The PDK used here is IHP SG13G2 with a modified .lib file: the timing, capacitance and power values were changed, while the .lef, .gds and wire RC files are unchanged. All results below are for the modified .lib, and differ from what the original PDK gives.

[src/rtl/shift_seq_ctrl.sv]
// rtl/shift_seq_ctrl.sv - multi-cycle one-bit-per-cycle shifter sequencer (SLL/SRL/SRA)
//
// Ports:
//   clk_i    in   1   clock, rising edge
//   rst_i    in   1   synchronous active-low reset
//   start_i  in   1   request to start a shift operation
//   flush_i  in   1   abandon any operation in progress
//   op_i     in   6   instruction opcode field (must be 0 for a shift)
//   funct_i  in   6   instruction funct field (0 SLL, 2 SRL, 3 SRA)
//   shamt_i  in   5   shift amount 0..31
//   data_i   in  32   operand
//   busy_o   out  1   shifting in progress
//   stall_o  out  1   pipeline stall request (combinational)
//   done_o   out  1   one-cycle result-valid pulse
//   data_o   out 32   result register (intermediate values visible while busy)

module shift_seq_ctrl (
    input  logic        clk_i,
    input  logic        rst_i,
    input  logic        start_i,
    input  logic        flush_i,
    input  logic [5:0]  op_i,
    input  logic [5:0]  funct_i,
    input  logic [4:0]  shamt_i,
    input  logic [31:0] data_i,
    output logic        busy_o,
    output logic        stall_o,
    output logic        done_o,
    output logic [31:0] data_o
);

    localparam logic [5:0] OP_SPECIAL = 6'd0;
    localparam logic [5:0] FUNCT_SLL  = 6'd0;
    localparam logic [5:0] FUNCT_SRL  = 6'd2;
    localparam logic [5:0] FUNCT_SRA  = 6'd3;

    // Only the low two funct bits are needed to tell the three shifts apart.
    localparam logic [1:0] SEL_SLL = 2'd0;
    localparam logic [1:0] SEL_SRL = 2'd2;
    localparam logic [1:0] SEL_SRA = 2'd3;

    typedef enum logic [1:0] {
        IDLE  = 2'd0,
        SHIFT = 2'd1,
        DONE  = 2'd2
    } state_t;

    state_t      state;
    logic [4:0]  cnt;
    logic [1:0]  op_sel;
    logic [31:0] result;
    logic        valid_req;

    assign valid_req = start_i && (op_i == OP_SPECIAL) &&
                       ((funct_i == FUNCT_SLL) || (funct_i == FUNCT_SRL) ||
                        (funct_i == FUNCT_SRA));

    assign data_o = result;

    // Stall covers the accepting cycle too, so the pipeline holds the
    // instruction that is about to occupy the shifter. Zero-amount shifts
    // complete in one cycle and never stall. Forced low while in reset.
    assign stall_o = rst_i &&
                     ((state == SHIFT) ||
                      ((state != SHIFT) && valid_req && (shamt_i != 5'd0)));

    always_ff @(posedge clk_i) begin
        if (!rst_i) begin
            state  <= IDLE;
            cnt    <= 5'd0;
            op_sel <= SEL_SLL;
            result <= 32'h0;
            busy_o <= 1'b0;
            done_o <= 1'b0;
        end else if (flush_i) begin
            // Result register deliberately left as-is.
            state  <= IDLE;
            cnt    <= 5'd0;
            busy_o <= 1'b0;
            done_o <= 1'b0;
        end else begin
            case (state)
                IDLE, DONE: begin
                    if (valid_req) begin
                        result <= data_i;
                        cnt    <= shamt_i;
                        op_sel <= funct_i[1:0];
                        if (shamt_i != 5'd0) begin
                            state  <= SHIFT;
                            busy_o <= 1'b1;
                            done_o <= 1'b0;
                        end else begin
                            state  <= DONE;
                            busy_o <= 1'b0;
                            done_o <= 1'b1;
                        end
                    end else begin
                        state  <= IDLE;
                        busy_o <= 1'b0;
                        done_o <= 1'b0;
                    end
                end

                SHIFT: begin
                    case (op_sel)
                        SEL_SRL: result <= {1'b0, result[31:1]};
                        SEL_SRA: result <= {result[31], result[31:1]};
                        default: result <= {result[30:0], 1'b0};
                    endcase
                    cnt <= cnt - 5'd1;
                    // cnt is never 0 here: entry requires a nonzero amount
                    // and we leave on the 1 -> 0 step.
                    if (cnt == 5'd1) begin
                        state  <= DONE;
                        busy_o <= 1'b0;
                        done_o <= 1'b1;
                    end
                end

                default: begin
                    state  <= IDLE;
                    cnt    <= 5'd0;
                    busy_o <= 1'b0;
                    done_o <= 1'b0;
                end
            endcase
        end
    end

endmodule

[config.mk]
export PLATFORM = ihp-sg13g2
export DESIGN_NAME = shift_seq_ctrl
export DESIGN_NICKNAME = d
export VERILOG_FILES = /design/src/rtl/shift_seq_ctrl.sv
export SDC_FILE = /design/constraint.sdc
export NUM_CORES = 1
export LEC_CHECK = 0
export ABC_AREA = 1
export CAP_MARGIN = 20
export CORE_ASPECT_RATIO = 1.2
export CORE_MARGIN = 20
export CORE_UTILIZATION = 34
export DETAILED_ROUTE_END_ITERATION = 6
export DONT_BUFFER_PORTS = 1
export LIB_FILES = /design/modified/sg13g2_stdcell_typ_1p20V_25C.lib
export PLACE_DENSITY = 0.51
export SYNTH_ARGS = -nofsm -noshare
export SYNTH_HDL_FRONTEND = slang
export SYNTH_SLANG_ARGS = --single-unit
[constraint.sdc]
create_clock -name clk_i -period 2.1 [get_ports clk_i]
set_input_delay 0.63 -clock clk_i [delete_from_list [all_inputs] [get_ports clk_i]]
set_output_delay 0.63 -clock clk_i [all_outputs]
set_load 0.1 [all_outputs]
[ihp-sg13g2_excerpts/config.mk]
# From ihp-sg13g2/config.mk (excerpt)
# A value set with ?= is a default, which the design's own settings replace.
export DONT_USE_CELLS += \
sg13g2_lgcp_1 \
sg13g2_sighold \
sg13g2_slgcp_1 \
sg13g2_dfrbp_2
export CORE_MARGIN ?= 17.5
export PLACE_DENSITY ?= 0.65
export MIN_ROUTING_LAYER    ?= Metal2
export MAX_ROUTING_LAYER    ?= Metal5
[ihp-sg13g2_excerpts/tech.lef]
# From ihp-sg13g2/lef/sg13g2_tech.lef (excerpt)
LAYER Metal1
  TYPE ROUTING ;
  DIRECTION HORIZONTAL ;
  PITCH 0.42 ;
  WIDTH 0.16 ;
END Metal1
LAYER Metal2
  TYPE ROUTING ;
  DIRECTION VERTICAL ;
  PITCH 0.48 ;
  WIDTH 0.20 ;
END Metal2
LAYER Metal3
  TYPE ROUTING ;
  DIRECTION HORIZONTAL ;
  PITCH 0.42 ;
  WIDTH 0.20 ;
END Metal3
LAYER Metal4
  TYPE ROUTING ;
  DIRECTION VERTICAL ;
  PITCH 0.48 ;
  WIDTH 0.20 ;
END Metal4
LAYER Metal5
  TYPE ROUTING ;
  DIRECTION HORIZONTAL ;
  PITCH 0.42 ;
  WIDTH 0.20 ;
END Metal5
# From ihp-sg13g2/lef/sg13g2_stdcell.lef (excerpt)
SITE CoreSite
  CLASS CORE ;
  SIZE 0.48 BY 3.78 ;
END CoreSite
[ihp-sg13g2_excerpts/setRC.tcl]
# From ihp-sg13g2/setRC.tcl (excerpt)
# Resistance in kohm and capacitance in pF, per um of wire. Final timing uses extracted values instead.
set_layer_rc -layer Metal2 -resistance 2.53519E-03 -capacitance 1.69121E-04
set_layer_rc -layer Metal3 -resistance 1.54329E-03 -capacitance 1.82832E-04
set_layer_rc -layer Metal4 -resistance 6.31424E-04 -capacitance 1.66454E-04
set_layer_rc -layer Metal5 -resistance 6.84051E-04 -capacitance 8.57431E-05
set_wire_rc -signal -resistance 2.07259E-03 -capacitance 1.73072E-04
set_wire_rc -clock -resistance 2.48603E-03 -capacitance 1.44812E-04
[ihp-sg13g2_excerpts/modified/cells.lib]
/* Modified .lib (not the original IHP SG13G2 values) */
/* An excerpt, not the whole library; the values are the modified ones that the flow read. It holds,
   for a selection of cell families, the type with the most instances after synthesis of run 1. It
   also covers part of the worst setup path after layout of run 1. Delay tables are given for some
   arcs of that path, cut to the rows and columns near its slews and loads. Further tables are
   examples, with their first few index points only. Everything else is left out. */
/* /design/modified/sg13g2_stdcell_typ_1p20V_25C.lib (modified) */
library (sg13g2_stdcell_typ_1p20V_25C) {
  delay_model : table_lookup;
  capacitive_load_unit (1,pf);
  leakage_power_unit : "1pW";
  time_unit : "1ns";
  voltage_unit : "1V";
  nom_voltage : 1.2;
  power_lut_template (POWER_7x7ds1) {
    variable_1 : input_transition_time;
    variable_2 : total_output_net_capacitance;
  }
  lu_table_template (TIMING_DELAY_7x7ds1) {
    variable_1 : input_net_transition;
    variable_2 : total_output_net_capacitance;
  }
  power_lut_template (passive_POWER_7x1ds1) {
    variable_1 : input_transition_time;
  }
  cell (sg13g2_a21oi_1) {
    area : 9.072;
    pin (Y) {
      direction : "output";
      function : "!((A1*A2)+B1)";
      timing () {
        related_pin : "A1";
        timing_sense : negative_unate;
        timing_type : combinational;
        cell_rise (TIMING_DELAY_7x7ds1) {
          index_1 ("0.0186, 0.0966, 0.174");
          index_2 ("0.001, 0.0234");
          values ( \
            "0.03659, 0.139388", \
            "0.0566653, 0.164706", \
            "0.0676545, 0.185993" \
          );
        }
      }
    }
    pin (A1) {
      direction : "input";
      capacitance : 0.00259197;
      rise_capacitance : 0.00256789;
      fall_capacitance : 0.00261605;
    }
    pin (A2) {
      direction : "input";
      capacitance : 0.00262256;
      rise_capacitance : 0.00266241;
      fall_capacitance : 0.00258272;
    }
    pin (B1) {
      direction : "input";
      capacitance : 0.00247533;
      rise_capacitance : 0.00253597;
      fall_capacitance : 0.0024147;
    }
  }
  cell (sg13g2_a221oi_1) {
    area : 14.5152;
    cell_leakage_power : 202.056;
    pin (Y) {
      direction : "output";
      function : "!((A1*A2)+(B1*B2)+C1)";
      internal_power () {
        related_pin : "C1";
        rise_power (POWER_7x7ds1) {
          index_1 ("0.0186, 0.0966");
          index_2 ("0.001, 0.0234, 0.039");
          values ( \
            "0.00519788, 0.00563369, 0.00563514", \
            "0.00499803, 0.00530037, 0.0053486" \
          );
        }
      }
    }
    pin (A1) {
      direction : "input";
      capacitance : 0.00255123;
      rise_capacitance : 0.00252947;
      fall_capacitance : 0.00257299;
    }
    pin (A2) {
      direction : "input";
      capacitance : 0.00258212;
      rise_capacitance : 0.00262365;
      fall_capacitance : 0.0025406;
    }
    pin (B1) {
      direction : "input";
      capacitance : 0.0025151;
      rise_capacitance : 0.00250794;
      fall_capacitance : 0.00252225;
    }
    pin (B2) {
      direction : "input";
      capacitance : 0.00259771;
      rise_capacitance : 0.00265331;
      fall_capacitance : 0.00254211;
    }
    pin (C1) {
      direction : "input";
      capacitance : 0.00245607;
      rise_capacitance : 0.0025227;
      fall_capacitance : 0.00238945;
    }
  }
  cell (sg13g2_and2_1) {
    area : 9.072;
    cell_leakage_power : 119.721;
    pin (X) {
      direction : "output";
      function : "(A*B)";
      timing () {
        related_pin : "A";
        timing_sense : positive_unate;
        timing_type : combinational;
        cell_rise (TIMING_DELAY_7x7ds1) {
          index_1 ("0.0186, 0.0966, 0.174");
          index_2 ("0.001, 0.0234");
          values ( \
            "0.0556899, 0.113469", \
            "0.0827292, 0.141326", \
            "0.100473, 0.159764" \
          );
        }
      }
    }
    pin (A) {
      direction : "input";
      capacitance : 0.00261884;
      rise_capacitance : 0.0026207;
      fall_capacitance : 0.00261696;
    }
    pin (B) {
      direction : "input";
      capacitance : 0.0026122;
      rise_capacitance : 0.00266718;
      fall_capacitance : 0.00255722;
    }
  }
  cell (sg13g2_buf_1) {
    area : 7.2576;
    cell_leakage_power : 93.7694;
    pin (X) {
      direction : "output";
      function : "A";
    }
    pin (A) {
      direction : "input";
      capacitance : 0.00221812;
      rise_capacitance : 0.00224688;
      fall_capacitance : 0.00218937;
    }
  }
  cell (sg13g2_buf_2) {
    area : 9.072;
    pin (X) {
      direction : "output";
      function : "A";
      timing () {
        related_pin : "A";
        timing_sense : positive_unate;
        timing_type : combinational;
        cell_rise (TIMING_DELAY_7x7ds1) {
          index_1 ("0.0186, 0.0966");
          index_2 ("0.078, 0.1296, 0.216");
          values ( \
            "0.137673, 0.195954, 0.293475", \
            "0.168836, 0.227076, 0.32441" \
          );
        }
      }
    }
    pin (A) {
      direction : "input";
      capacitance : 0.00256687;
      rise_capacitance : 0.00260974;
      fall_capacitance : 0.00252401;
    }
  }
  cell (sg13g2_dfrbpq_1) {
    area : 48.9888;
    cell_leakage_power : 653.46;
    pin (Q) {
      direction : "output";
      function : "IQ";
      timing () {
        related_pin : "CLK";
        timing_sense : non_unate;
        timing_type : rising_edge;
        cell_rise (TIMING_DELAY_7x7ds1) {
          index_1 ("0.0186, 0.0966, 0.174");
          index_2 ("0.001, 0.0234, 0.039");
          values ( \
            "0.123486, 0.175029, 0.209249", \
            "0.153168, 0.205165, 0.239476", \
            "0.173446, 0.225348, 0.25965" \
          );
        }
      }
    }
    pin (CLK) {
      direction : "input";
      capacitance : 0.00218805;
      rise_capacitance : 0.00234579;
      fall_capacitance : 0.00200402;
      internal_power () {
        rise_power (passive_POWER_7x1ds1) {
          index_1 ("0.0186, 0.0966, 0.174");
          values ( \
            "0.00961072, 0.00927463, 0.0092976" \
          );
        }
      }
    }
    pin (D) {
      direction : "input";
      capacitance : 0.0011215;
      rise_capacitance : 0.00111353;
      fall_capacitance : 0.00112948;
    }
    pin (RESET_B) {
      direction : "input";
      capacitance : 0.00401846;
      rise_capacitance : 0.00402631;
      fall_capacitance : 0.00401192;
    }
    ff (IQ,IQN) {
      clear : "RESET_B'";
      clocked_on : "CLK";
      next_state : "D";
    }
  }
  cell (sg13g2_inv_1) {
    area : 5.4432;
    cell_leakage_power : 81.2741;
    pin (Y) {
      direction : "output";
      function : "!(A)";
      timing () {
        related_pin : "A";
        timing_sense : negative_unate;
        timing_type : combinational;
        cell_rise (TIMING_DELAY_7x7ds1) {
          index_1 ("0.0186, 0.0966");
          index_2 ("0.001, 0.0234");
          values ( \
            "0.0152179, 0.0628237", \
            "0.0294767, 0.0942605" \
          );
        }
      }
    }
    pin (A) {
      direction : "input";
      capacitance : 0.00240866;
      rise_capacitance : 0.00245213;
      fall_capacitance : 0.0023652;
    }
  }
  cell (sg13g2_nand2_1) {
    area : 7.2576;
    cell_leakage_power : 60.9342;
    pin (Y) {
      direction : "output";
      function : "!(A*B)";
      timing () {
        related_pin : "A";
        timing_sense : negative_unate;
        timing_type : combinational;
        cell_fall (TIMING_DELAY_7x7ds1) {
          index_1 ("0.0186, 0.0966, 0.174");
          index_2 ("0.001, 0.0234");
          values ( \
            "0.0307523, 0.126625", \
            "0.0539898, 0.168911", \
            "0.0670882, 0.205222" \
          );
        }
      }
    }
    pin (A) {
      direction : "input";
      capacitance : 0.0023376;
      rise_capacitance : 0.00237139;
      fall_capacitance : 0.00230382;
    }
    pin (B) {
      direction : "input";
      capacitance : 0.00241228;
      rise_capacitance : 0.00250778;
      fall_capacitance : 0.00231676;
    }
  }
  cell (sg13g2_nor2_1) {
    area : 7.2576;
    cell_leakage_power : 81.265;
    pin (Y) {
      direction : "output";
      function : "!(A+B)";
      internal_power () {
        related_pin : "B";
        rise_power (POWER_7x7ds1) {
          index_1 ("0.0186, 0.0966");
          index_2 ("0.001, 0.0234");
          values ( \
            "0.00279114, 0.00331319", \
            "0.0026869, 0.0029967" \
          );
        }
      }
    }
    pin (A) {
      direction : "input";
      capacitance : 0.00237173;
      rise_capacitance : 0.0023495;
      fall_capacitance : 0.00239396;
    }
    pin (B) {
      direction : "input";
      capacitance : 0.00227687;
      rise_capacitance : 0.00233436;
      fall_capacitance : 0.00221937;
    }
  }
  cell (sg13g2_nor2b_2) {
    area : 12.7008;
    pin (Y) {
      direction : "output";
      function : "!(A+!B_N)";
      timing () {
        related_pin : "A";
        timing_sense : negative_unate;
        timing_type : combinational;
        cell_rise (TIMING_DELAY_7x7ds1) {
          index_1 ("0.0186, 0.0966, 0.174");
          index_2 ("0.001, 0.0468");
          values ( \
            "0.0313363, 0.170256", \
            "0.0523314, 0.206288", \
            "0.0629373, 0.240538" \
          );
        }
      }
    }
    pin (A) {
      direction : "input";
      capacitance : 0.00442389;
      rise_capacitance : 0.00454582;
      fall_capacitance : 0.00430196;
    }
    pin (B_N) {
      direction : "input";
      capacitance : 0.00209077;
      rise_capacitance : 0.00212552;
      fall_capacitance : 0.00205602;
    }
  }
  cell (sg13g2_o21ai_1) {
    area : 9.072;
    cell_leakage_power : 132.972;
    pin (Y) {
      direction : "output";
      function : "!((A1+A2)*B1)";
      timing () {
        related_pin : "A1";
        timing_sense : negative_unate;
        timing_type : combinational;
        cell_rise (TIMING_DELAY_7x7ds1) {
          index_1 ("0.0186, 0.0966");
          index_2 ("0.001, 0.0234");
          values ( \
            "0.0681783, 0.2281", \
            "0.0972553, 0.261153" \
          );
        }
      }
    }
    pin (A1) {
      direction : "input";
      capacitance : 0.00350641;
      rise_capacitance : 0.00360275;
      fall_capacitance : 0.00341008;
    }
    pin (A2) {
      direction : "input";
      capacitance : 0.00347422;
      rise_capacitance : 0.00366864;
      fall_capacitance : 0.00327981;
    }
    pin (B1) {
      direction : "input";
      capacitance : 0.00333802;
      rise_capacitance : 0.0034316;
      fall_capacitance : 0.00324443;
    }
  }
  cell (sg13g2_tiehi) {
    area : 7.2576;
    cell_leakage_power : 44.1302;
    pin (L_HI) {
      direction : "output";
      function : "1";
    }
  }
  cell (sg13g2_xnor2_1) {
    area : 14.5152;
    cell_leakage_power : 216.191;
    pin (Y) {
      direction : "output";
      function : "!(A^B)";
      timing () {
        related_pin : "A";
        timing_sense : non_unate;
        timing_type : combinational;
        cell_rise (TIMING_DELAY_7x7ds1) {
          index_1 ("0.0186, 0.0966, 0.174");
          index_2 ("0.001, 0.0234, 0.039");
          values ( \
            "0.0440608, 0.150996, 0.223841", \
            "0.0663696, 0.177052, 0.250192", \
            "0.0802282, 0.199557, 0.273329" \
          );
        }
      }
    }
    pin (A) {
      direction : "input";
      capacitance : 0.00477852;
      rise_capacitance : 0.00480673;
      fall_capacitance : 0.00475031;
    }
    pin (B) {
      direction : "input";
      capacitance : 0.00432506;
      rise_capacitance : 0.00434317;
      fall_capacitance : 0.00430696;
    }
  }
}
Results with the modified .lib:
Word level (Yosys, flattened, before mapping)
Index checks and enable logic that the tools add are counted.

word-level totals
  register bits after elaboration = 43
  bits of input ports = 53
  output and inout port bits = 35
  logic and storage cells = 56

cells by class
  add/sub/neg operators = 1
  eq/ne operators = 11
  muxes and demuxes = 17
  bitwise logic cells = 2
  reductions and logical operators = 18

operators by type and width
  kind                 count
  $pmux 32 s2          2
  $mux 32              1
  $eq 6x2->1 const B   2
  $logic_not 6->1      2
  $pmux 5 s2           1
  $eq 2x2->1 const B   3
  $mux 1               6
  $mux 2               3
  $reduce_and 3->1     2
  $eq 5x1->1 const B   1
  $logic_and 1x1->1    5
  $mux 5               1
  $reduce_bool 5->1    1
  $sub 5x1->5 const B  1
  $ne 2x1->1 const B   2
  $ne 2x2->1 const B   2
  $pmux 1 s2           2
  $pmux 2 s2           1
  $reduce_and 4->1     1
  $reduce_or 2->1      2
  $logic_or 1x1->1     3
  $eq 2x1->1 const B   1
  $logic_not 2->1      1
  $not 1->1            2
  $reduce_bool 2->1    1

Longest topological paths before layout
Gate-level depths: netlist of run 1.

  depth after elaboration = 8
  depth in mapped cells = 10
  depth with buffers taken out = 10

Least setup slack after synthesis of run 1
OpenSTA, ideal clock, no wires.

  kind = input to output
  from = input funct_i[2]
  to = output stall_o
  data arrival time = 1.423 ns
  required time = 1.470 ns
  path slack = 0.047 ns
  stages = 7
  path buffers = 0
  cell sequence = nor2_1 > nand2_1 > nor2b_2 > nand2_2 > inv_1 > nand2_1 > a21oi_1

on the way
  cells in the longest elaborated chain, start to end = 8
  elaborated cells between the ends (all ways) = 10
  classes of those cells = eq/ne: 2; reduce/logical: 8

RTL lines
  item                                                  RTL line  RTL
  from (decl)                                           23        input logic [5:0] funct_i,
  $eq 6x2->1 / $logic_not 6->1 (equally long branches)  55        ((funct_i == FUNCT_SLL) || (funct_i == FUNCT_SRL) ||
  $logic_or 1x1->1                                      55
  $logic_or 1x1->1 *                                    55
  $logic_and 1x1->1 *                                   54        assign valid_req = start_i && (op_i == OP_SPECIAL) &&
  $logic_and 1x1->1 * (2 in series)                     65        ((state != SHIFT) && valid_req && (shamt_i != 5'd0)));
  $logic_or 1x1->1 *                                    64        ((state == SHIFT) ||
  $logic_and 1x1->1 *                                   63        assign stall_o = rst_i &&
  to (decl)                                             27        output logic stall_o,

Mark *: on every way between the ends. The rest lies on a longest branch, timed or not.

Worst setup path after layout of run 1
Same ends and word-level chain as after synthesis.

The excerpt's cells in the synthesized netlist of run 1
instances and area
  cell                           count  area (µm²)
  nor2_1                         43     312.1
  dfrbpq_1                       41     2008.5
  inv_1                          29     157.9
  a221oi_1                       26     377.4
  and2_1                         26     235.9
  a21oi_1                        23     208.7
  nand2_1                        16     116.1
  buf_1                          10     72.6
  buf_2                          2      18.1
  xnor2_1                        1      14.5
  nor2b_2                        1      12.7
  o21ai_1                        1      9.1
  tiehi                          1      7.3
  types not in the excerpt (13)  98     1220.7
  total                          318    4771.5

Slew, load and delay along the final worst setup path of run 1
Extracted parasitics: loads include the wires, and delays are computed at the effective capacitance, not at the whole load.

start of the path
  kind = input to output
  arrival at the input port = 0.6300 ns

arcs
  cell     timing arc  transitions  input wire delay (ns)  input slew (ns)  output load (pF)  arc delay (ns)  output arrival (ns)
  nor2_1   A->Y        fall->rise   0.0000                 0.0001           0.0046            0.0580          0.6881
  nand2_1  B->Y        rise->fall   0.0000                 0.0531           0.0062            0.0703          0.7584
  nor2b_2  A->Y        fall->rise   0.0001                 0.0502           0.0063            0.0566          0.8151
  nand2_2  B->Y        rise->fall   0.0000                 0.0493           0.0125            0.0706          0.8857
  inv_1    A->Y        fall->rise   0.0001                 0.0522           0.0142            0.0537          0.9395
  nand2_1  A->Y        rise->fall   0.0001                 0.0512           0.0041            0.0550          0.9945
  a21oi_1  A1->Y       fall->rise   0.0000                 0.0412           0.0032            0.0526          1.0471
  buf_2    A->X        rise->rise   0.0000                 0.0455           0.1020            0.1746          1.2217

at the end point
  data arrival time = 1.2231 ns
  required time = 1.4700 ns
  path slack = 0.2469 ns

Results with the modified .lib:
==> flow_summary.rst, run 1 <==
.. list-table::
   :header-rows: 1

   * - Metric
     - Value
   * - Maximum net fanout on the critical path
     - 4
   * - Max Fclk
     - 540 MHz
   * - Die Y
     - 170 µm
   * - Detail Placement HPWL
     - 8740 µm
   * - Sequential element share of the synthesized area
     - roughly 42%
   * - Fraction of layout instances using a drive strength above 1
     - 12.9%
   * - Synthesized flop and latch total
     - 41
   * - Area added between synthesis and finish
     - 10.1%
   * - Number of warnings printed during yosys synthesis
     - 1
   * - Final setup fails
     - 0
   * - Global-route wire length before repair
     - 16600 µm
   * - Pins over their fanout limit
     - 0
   * - Number of antenna violations at the first check in global routing
     - 0
   * - CP Data Required Time
     - 1.47 ns
   * - Nets@finish
     - 435
   * - Fin crit period
     - between 1.5 and 2 ns
   * - Initial DRT Pass Iterations
     - 4
   * - Cell Rows
     - 33
   * - Area of the core region
     - 0.0134 mm²
   * - Unrepaired setup endpoints after global routing
     - false
   * - GP Congestion
     - between 0.5 and 0.6
   * - Clock input transition at the sequential cells of the worst setup and hold paths
     - approximately 0.04 ns
   * - # diodes
     - 0
   * - Run status
     - complete, no violations
   * - Post-route setup slack
     - 0.247 ns
   * - Power density over cell area
     - 258 mW/mm²
   * - Type of element launching the critical path
     - primary input
   * - Synthesized instance count
     - 318
   * - Number of buffers created by CTS
     - 9
   * - Number of global-route vias before repair
     - ~2200
   * - Die X
     - 148 µm
   * - Sinks on Clock Net
     - 41
   * - Mean Syn Cell Area
     - 15.0 µm²
   * - Count of input and output buffers
     - 0
   * - GRT Total Usage
     - under 10%
   * - Max-cap violations
     - 0
   * - Clock H-tree levels
     - 3
   * - Most common library cell in the layout ignoring fill and taps
     - nor2_1
   * - Post-placement setup slack
     - 0.242 ns
   * - Setup_tns
     - 0 ns
   * - Clock latency of the later-clocked register in the worst-skew pair
     - 0.18 ns
   * - Area enclosed by the die boundary
     - approximately 0.025 mm²
   * - WS Path Type
     - primary input to output port
   * - Count of cell types in the netlist
     - 26
   * - # Post-CTS Setup Buffers
     - 0
   * - Most used cells in the layout excluding fill and tap cells
     - 43 x nor2_1, 41 x dfrbpq_1, 41 x tiehi
   * - Capturing element type of the critical path
     - output port
   * - Number of DRC violations after detailed-routing iteration 0
     - 95
   * - Max-Slew Margin vs Limit
     - 83.8%
   * - Count of unresolved DRC violations after routing
     - 0
   * - Maximum number of pins on one net before global-route repair
     - 9
   * - GRT Residual Overflow
     - 0
   * - Area of the multi-input gates
     - 0.00238 mm²
   * - Number of instances resized during post-cts repair
     - 0
   * - Post-route clock skew
     - 0.00222 ns
   * - Root buffer selected by CTS
     - buf_4
   * - Antenna-violating nets left
     - 0
   * - Number of hold buffers added after cts
     - 0
   * - Routed WL per cell
     - approximately 28 µm
   * - Register cell area after layout
     - 0.00201 mm²
   * - Worst-Margin Slew
     - 0.407 ns
   * - Io pins
     - 88
   * - Hold Crit Class
     - flop to flop
   * - Cell leakage power
     - 410 nW
   * - Post-route worst hold slack
     - 0.241 ns
   * - Final count of hold timing violations
     - 0
   * - Synthesized area
     - 0.00477 mm²
   * - WP data arrival
     - 1.22 ns
   * - Initial Util
     - a little over a third
   * - Vias/cell
     - 5.74
   * - Crit share post-route
     - 88.2%
   * - Number of tapcells
     - 0
   * - Fillcell total
     - 904
   * - Final number of max-transition violations
     - 0
   * - Peak VDD IR
     - roughly 2.5 mV
   * - Number of vias after detailed routing
     - 2221
   * - Routed wire length
     - 10900 µm
   * - Maximum buffer depth of the clock tree
     - 2
   * - CTS tree
     - built
==> registers in the layout, indices dropped and copies added, names as in the netlist <==
| name | flops |
|---|---|
| data_o | 32 |
| cnt | 5 |
| op_sel | 2 |
| busy_o | 1 |
| done_o | 1 |
==> cells in the mapped netlist <==
cell	count	area share, %
buf_8	5	2.5
tiehi	1	0.15
nor3_1	6	1.1
a21o_1	1	0.27
xnor2_1	1	0.30
buf_2	2	0.38
nand3_1	3	0.57
buf_1	10	1.5
nor2b_1	27	5.1
a221oi_1	26	7.9
o21ai_1	1	0.19
nand2_2	2	0.46
nor2_2	5	1.1
nand4_1	2	0.46
dfrbpq_1	41	42
a21oi_2	1	0.30
a22oi_1	10	2.3
inv_2	1	0.15
and2_1	26	4.9
nand2_1	16	2.4
a21oi_1	23	4.4
nor2b_2	1	0.27
nor2_1	43	6.5
nand2b_1	5	0.95
inv_1	29	3.3
nor3_2	30	10
==> critical path: stages <==
cell	delay [ns]
nor2_1	0.06
nand2_1	0.07
nor2b_2	0.06
nand2_2	0.07
inv_1	0.05
nand2_1	0.05
a21oi_1	0.05
buf_2	0.17
==> metal layers <==
layer	GRT usage, %	share of wire [%]	vias to the layer above	routed length (µm)
Metal1	-	-	1214	-
Metal2	15.7	55	983	5970
Metal3	9.34	45	24	4880
Metal4	0	0.84	0	92
Metal5	0	0	-	0
==> through the flow <==
| stage | area, µm² | utilization, % | std cells | power, W |
|---|---|---|---|---|
| 6_report | 5250 | 39.2 | 387 | 0.00136 |
| 5_1_grt | 5250 | 39.2 | 387 | 0.00141 |
| 4_1_cts | 5250 | 39.2 | 387 | 0.00138 |
| 3_5_place_dp | 5070 | 37.8 | 371 | 0.000985 |
| 3_3_place_gp | 5070 | 37.8 | 371 | 0.000985 |
| 2_1_floorplan | 5060 | - | 358 | 0.000977 |
==> area by class of cell <==
cell class | instances | share of cell area (%)
Clock buffer | 16 | 3.45
Sequential cell | 41 | 38.2
Inverter | 30 | 3.14
Timing Repair Buffer | 30 | 4.18
Multi-Input combinational cell | 229 | 45.3
Tie cell | 41 | 5.66
==> final timing paths <==
check | start | endpoint | slack (ns) | cells past startpoint
setup reg to reg | done_o | data_o[20] | 0.71 | 9
setup / recovery | funct_i[2] | stall_o | 0.25 | 8
hold reg to reg | op_sel[0] | op_sel[0] | 0.24 | 2
hold / removal | op_sel[0] | op_sel[0] | 0.24 | 2
==> cells by family after synthesis <==
family	count (synthesis)	synth area share [%]
AO/OA/AOI/OAI	62	15.3
XOR/XNOR	1	0.304
buffers and inverters	47	7.83
flip-flops	41	42.1
other	1	0.152
AND/OR/NAND/NOR	166	34.3
==> report_power, final <==
group	internal [W]	switching (W)
Combinational	0.0000289	0.0000275
Clock	0.000201	0.000180
Sequential	0.000919	0.000000977
Note: power is estimated with default switching activity, not from simulation.
==> inputs of run 2 (changes only) <==
Settings changed: PLACE_DENSITY 0.51 to 0.58, SKIP_CTS_REPAIR_TIMING set to 1.
Results with the modified .lib:
==> run 2 against run 1 <==
Effect of this change: non-clock buffer count fell by 2; sequential power barely moved; worst hold slack improved by 0.0043 ns; largest power group unchanged; sequential cell count did not move; critical path type unchanged; critical path depth rose by 1; register-to-register slack improved by 0.05 ns; cell count fell by 0.52%; power fell by 0.93%.
==> flow_summary.rst, run 2 (synthesis results as in run 1) <==
.. list-table::
   :header-rows: 1

   * - Metric
     - Value
   * - Run status
     - complete, no violations
   * - Die Y
     - between 150 and 200 µm
   * - Total length of routed Metal3 wires
     - 4940 µm
   * - Cells on Worst Hold Path
     - 2
   * - Setup_tns
     - 0 ns
   * - Clock input transition at the sequential cells of the worst setup and hold paths
     - 0.03 ns
   * - Uppermost layer routed
     - Metal5
   * - Final number of max-transition violations
     - 0
   * - Maximum net fanout on the critical path
     - 4
   * - # diodes
     - 0
   * - Count of input and output buffers
     - 0
   * - RR Startpoint
     - busy_o
   * - Number of global-route vias before repair
     - approximately 2300
   * - Worst-Margin Slew
     - between 0.3 and 0.4 ns
   * - Sinks on Clock Net
     - roughly 40
   * - Hold-critical path endpoint
     - cnt[2]
   * - Max-Slew Margin vs Limit
     - 84.1%
   * - Cell leakage power
     - a little over 400 nW
   * - Worst r2r path cells
     - 7
   * - Number of buffers created by CTS
     - 9
   * - Final setup fails
     - 0
   * - Cell Rows
     - 33
   * - Fillcell total
     - 881
   * - Area enclosed by the die boundary
     - between 0.02 and 0.03 mm²
   * - Clock latency of the later-clocked register in the worst-skew pair
     - 0.18 ns
   * - CP Data Required Time
     - 1.47 ns
   * - Count of unresolved DRC violations after routing
     - 0
   * - Root buffer selected by CTS
     - buf_4
   * - Global-route wire length before repair
     - 16400 µm
   * - Unrepaired setup endpoints after global routing
     - false
   * - Post-route clock skew
     - 0.00326 ns
   * - Area of the core region
     - approximately 0.013 mm²
   * - GRT Residual Overflow
     - 0
   * - Io pins
     - 88
   * - Launch point of the critical path
     - start_i
   * - Most common library cell in the layout ignoring fill and taps
     - nor2_1
   * - Capturing element type of the critical path
     - output port
   * - Detail Placement HPWL
     - around 8700 µm
   * - Peak per-stage delay on the critical path
     - 0.18 ns
   * - Max reg flops
     - 32
   * - Pins over their fanout limit
     - 0
   * - Buf/Inv on CP
     - 3
   * - Max Fclk
     - 542 MHz
   * - Number of vias after detailed routing
     - 2263
   * - WS Path Type
     - primary input to output port
   * - Most used cells in the layout excluding fill and tap cells
     - 43 x nor2_1, 41 x dfrbpq_1, 41 x tiehi
   * - Internal reg-to-reg setup slack
     - 0.76 ns
   * - GRT Total Usage
     - 6.00%
   * - Final std cells w/o fill
     - between 300 and 400
   * - Max-cap violations
     - 0
   * - Slowest cell on crit path
     - buf_2
   * - Number of DRC violations after detailed-routing iteration 0
     - around 110
   * - Number of antenna violations at the first check in global routing
     - 0
   * - Area added between synthesis and finish
     - 9.81%
   * - Hold path start
     - cnt[2]
   * - Peak VDD IR
     - 2.24 mV
   * - Routed WL per cell
     - 27.9 µm
   * - Cells after DPL
     - 369
   * - Routed wire length
     - 10800 µm
   * - Maximum number of pins on one net before global-route repair
     - 9
   * - Maximum buffer depth of the clock tree
     - 2
   * - CTS tree
     - built
   * - Fraction of layout instances using a drive strength above 1
     - 13.0%
   * - Endpoint of the lowest-slack register-to-register path
     - data_o[14]
   * - Largest delay contributor family on the critical path
     - simple AND/OR/NAND/NOR gates
   * - Initial Util
     - between 30% and 40%
   * - Worst-path cell chain
     - inv_1, nor2_1, nand2_1, nor2_2, nand2_2, inv_1, nand2_1, a21oi_1, buf_2
   * - Nets@finish
     - 433
   * - Routed Metal2 length
     - 5620 µm
   * - Final count of hold timing violations
     - 0
   * - WP data arrival
     - about 1.2 ns
   * - Metal4 Routed Length
     - 179 µm
   * - Initial DRT Pass Iterations
     - 4
   * - Die X
     - 148 µm
   * - Fin crit period
     - between 1.5 and 2 ns
   * - Type of element launching the critical path
     - primary input
   * - Number of tapcells
     - 0
   * - GP Congestion
     - roughly 0.53
   * - Crit share post-route
     - 87.8%
   * - Vias/cell
     - 5.88
   * - Antenna-violating nets left
     - 0
   * - Clock H-tree levels
     - 3
   * - Hold Crit Class
     - flop to flop
   * - Power density over cell area
     - 257 mW/mm²
## run 2: changes by cell type in the layout (fill, tap and decap cells not counted), sizes merged
cell,previous run,this run
buf,46,44
## run 2: worst min-delay path, cell delays in order, from the launching register on
cell,delay [ns]
dfrbpq_1,0.14
a21oi_1,0.05
nor2_1,0.03
## run 2: area by class of cell
cell class	instances	area [µm²]	area share, %
tie cells	41	298	5.68
repair buffers	28	205	3.91
flip-flops and latches	41	2010	38.3
inverters	30	165	3.15
multi-input cells	229	2380	45.5
clock buffers	16	181	3.46
## run 2: how the worst max path moves through the flow
stage / to / slack [ns] / depth (start not counted)
after global placement: stall_o / 0.28 / 8
after floorplan: stall_o / 0.05 / 7
final: stall_o / 0.26 / 9
after CTS: stall_o / 0.25 / 8
after global routing: stall_o / 0.18 / 8
after detailed placement: stall_o / 0.25 / 8
## run 2: per-stage QoR
| stage | power [W] | utilization [%] | setup slack [ns] | hold WS (ns) | instance area, µm² |
|---|---|---|---|---|---|
| global route | 0.00140 | 39.1 | 0.180 | 0.275 | 5240 |
| global placement | 0.000984 | 37.7 | 0.282 | 0.230 | 5060 |
| finish | 0.00134 | 39.1 | 0.256 | 0.245 | 5240 |
| CTS | 0.00137 | 39.1 | 0.253 | 0.246 | 5240 |
| floorplan | 0.000977 | - | 0.0470 | 0.217 | 5060 |
| detailed placement | 0.000985 | 37.7 | 0.253 | 0.239 | 5060 |
## run 2: per-layer routing
metal | vias to the layer above | GRT usage, %
Metal2 | 1018 | 15.0
Metal5 | - | 0
Metal3 | 34 | 9.65
Metal4 | 2 | 0
Metal1 | 1209 | -
## run 2: power by group
group / internal (W) / switching (W)
sequential: 0.000919 / 0.000000974
combinational: 0.0000286 / 0.0000274
clock: 0.000201 / 0.000167
total: 0.00115 / 0.000196
==> inputs of run 3 (changes only) <==
Settings changed: RECOVER_POWER set to 25, REMOVE_ABC_BUFFERS set to 1.
Results with the modified .lib:
==> run 3 against run 2 <==
Effect of this change: worst hold slack lost 0.0065 ns; critical path type unchanged; power is 0.90% higher; largest power group unchanged; die area unchanged; count of clock-buffer cells in the layout is the same; non-clock buffer count grew 3; wire length grew 0.16%; sequential share of layout area is 0.11 points lower.
==> flow_summary.rst, run 3 (synthesis results as in run 1) <==
.. list-table::
   :header-rows: 1

   * - Metric
     - Value
   * - Run status
     - complete, no violations
   * - Global-route wire length before repair
     - roughly 16000 µm
   * - Initial Util
     - a little over a third
   * - GRT Residual Overflow
     - 0
   * - Die Y
     - approximately 170 µm
   * - Die X
     - 148 µm
   * - Area of the core region
     - 0.0134 mm²
   * - Final number of max-transition violations
     - 0
   * - Crit share post-route
     - 89.7%
   * - WP data arrival
     - 1.25 ns
   * - Final setup fails
     - 0
   * - Post-placement setup slack
     - 0.237 ns
   * - Cell Rows
     - 33
   * - Power density over cell area
     - 258 mW/mm²
   * - Capturing element type of the critical path
     - output port
   * - Initial DRT Pass Iterations
     - 4
   * - Maximum number of pins on one net before global-route repair
     - 9
   * - Pins over their fanout limit
     - 0
   * - Fillcell total
     - 881
   * - Sinks on Clock Net
     - a little over 40
   * - Max-Slew Margin vs Limit
     - 84.3%
   * - Area added between synthesis and finish
     - 10.1%
   * - Io pins
     - ~90
   * - Clock input transition at the sequential cells of the worst setup and hold paths
     - 0.03 ns
   * - Clock H-tree levels
     - 3
   * - Worst-Margin Slew
     - around 0.4 ns
   * - Vias/cell
     - 5.84
   * - Root buffer selected by CTS
     - buf_4
   * - Worst-path cell chain
     - nor2_2, nand2b_1, nor2_2, nand2_1, inv_1, nand2_1, a21oi_1, buf_2
   * - Peak VDD IR
     - approximately 2.7 mV
   * - Routed wire length
     - 10800 µm
   * - Hold Crit Class
     - flop to flop
   * - Clock latency of the later-clocked register in the worst-skew pair
     - 0.18 ns
   * - Most common library cell in the layout ignoring fill and taps
     - nor2_1
   * - Slowest cell on crit path
     - buf_2
   * - Number of DRC violations after detailed-routing iteration 0
     - 79
   * - Count of input and output buffers
     - 0
   * - Type of element launching the critical path
     - primary input
   * - CTS tree
     - built
   * - Total power
     - roughly 0.0014 W
   * - Detail Placement HPWL
     - 8680 µm
   * - Antenna-violating nets left
     - 0
   * - Fraction of layout instances using a drive strength above 1
     - 12.4%
   * - WS Path Type
     - primary input to output port
   * - Post-route clock skew
     - 0.00493 ns
   * - Max reg flops
     - 32
   * - Maximum net fanout on the critical path
     - 4
   * - Number of vias after detailed routing
     - about 2300
   * - Unrepaired setup endpoints after global routing
     - false
   * - GRT Total Usage
     - 5.96%
   * - Routed WL per cell
     - 27.8 µm
   * - Maximum buffer depth of the clock tree
     - 2
   * - Final count of hold timing violations
     - 0
   * - Number of antenna violations at the first check in global routing
     - 0
   * - Max Fclk
     - 531 MHz
   * - Share of the core filled with cells
     - 39.2%
   * - Buf/Inv on CP
     - 2
   * - Peak per-stage delay on the critical path
     - between 0.15 and 0.2 ns
   * - # diodes
     - 0
   * - Max-cap violations
     - 0
   * - Fin crit period
     - 1.88 ns
   * - Most used cells in the layout excluding fill and tap cells
     - 44 x nor2_1, 41 x dfrbpq_1, 41 x tiehi
   * - Area enclosed by the die boundary
     - 0.0252 mm²
   * - Cell leakage power
     - 413 nW
   * - Number of buffers created by CTS
     - 9
   * - CP Data Required Time
     - 1.47 ns
   * - Nets@finish
     - 436
   * - Count of unresolved DRC violations after routing
     - 0
   * - Post-route setup slack
     - around 0.22 ns
   * - Largest delay contributor family on the critical path
     - simple AND/OR/NAND/NOR gates
   * - GP Congestion
     - 0.521
   * - Number of tapcells
     - 0
   * - Number of global-route vias before repair
     - 2255
==> run 3: area by class of cell <==
| type | instances | area [µm²] | share of cell area (%) |
|---|---|---|---|
| inverter | 30 | 165 | 3.14 |
| tie | 41 | 298 | 5.66 |
| timing repair buffer | 31 | 227 | 4.32 |
| clock buffer | 16 | 181 | 3.45 |
| sequential | 41 | 2010 | 38.2 |
| multi-input combinational | 229 | 2380 | 45.2 |
==> run 3: per-stage QoR <==
stage               cell area (µm²)  setup TNS [ns]  instances  hold WS, ns
finish                         5250               0        388        0.239
global route                   5250               0        388        0.258
CTS                            5260               0        388        0.244
detailed placement             5080               0        372        0.236
global placement               5080               0        372        0.226
floorplan                      4850        -0.00639        341        0.217
==> run 3: worst paths after layout <==
kind	end	depth (start not counted)	from	slack, ns
worst max register to register	data_o[19]	10	done_o	0.61
worst max-delay path	stall_o	8	op_i[5]	0.22
worst min register to register	op_sel[0]	2	op_sel[0]	0.24
worst min-delay path	op_sel[0]	2	op_sel[0]	0.24
==> run 3: metal layers <==
metal	routed length, µm	global-route usage (%)	vias to the layer above
Metal2	6100	15.9	1027
Metal4	130	0	0
Metal1	-	-	1217
Metal5	0	0	-
Metal3	4540	8.78	23
==> run 3: power breakdown <==
part           total (W)  internal [W]  switching, W
sequential      0.000920      0.000919   0.000000978
combinational  0.0000558     0.0000289     0.0000268
clock           0.000381      0.000201      0.000180
total            0.00136       0.00115      0.000208
==> run 3: tightest hold or removal path: cells and delay by family, from the launching register on <==
| family | cells | cell delay (ns) |
|---|---|---|
| AO/OA/AOI/OAI | 1 | 0.04 |
| flip-flops | 1 | 0.14 |
| AND/OR/NAND/NOR | 1 | 0.04 |
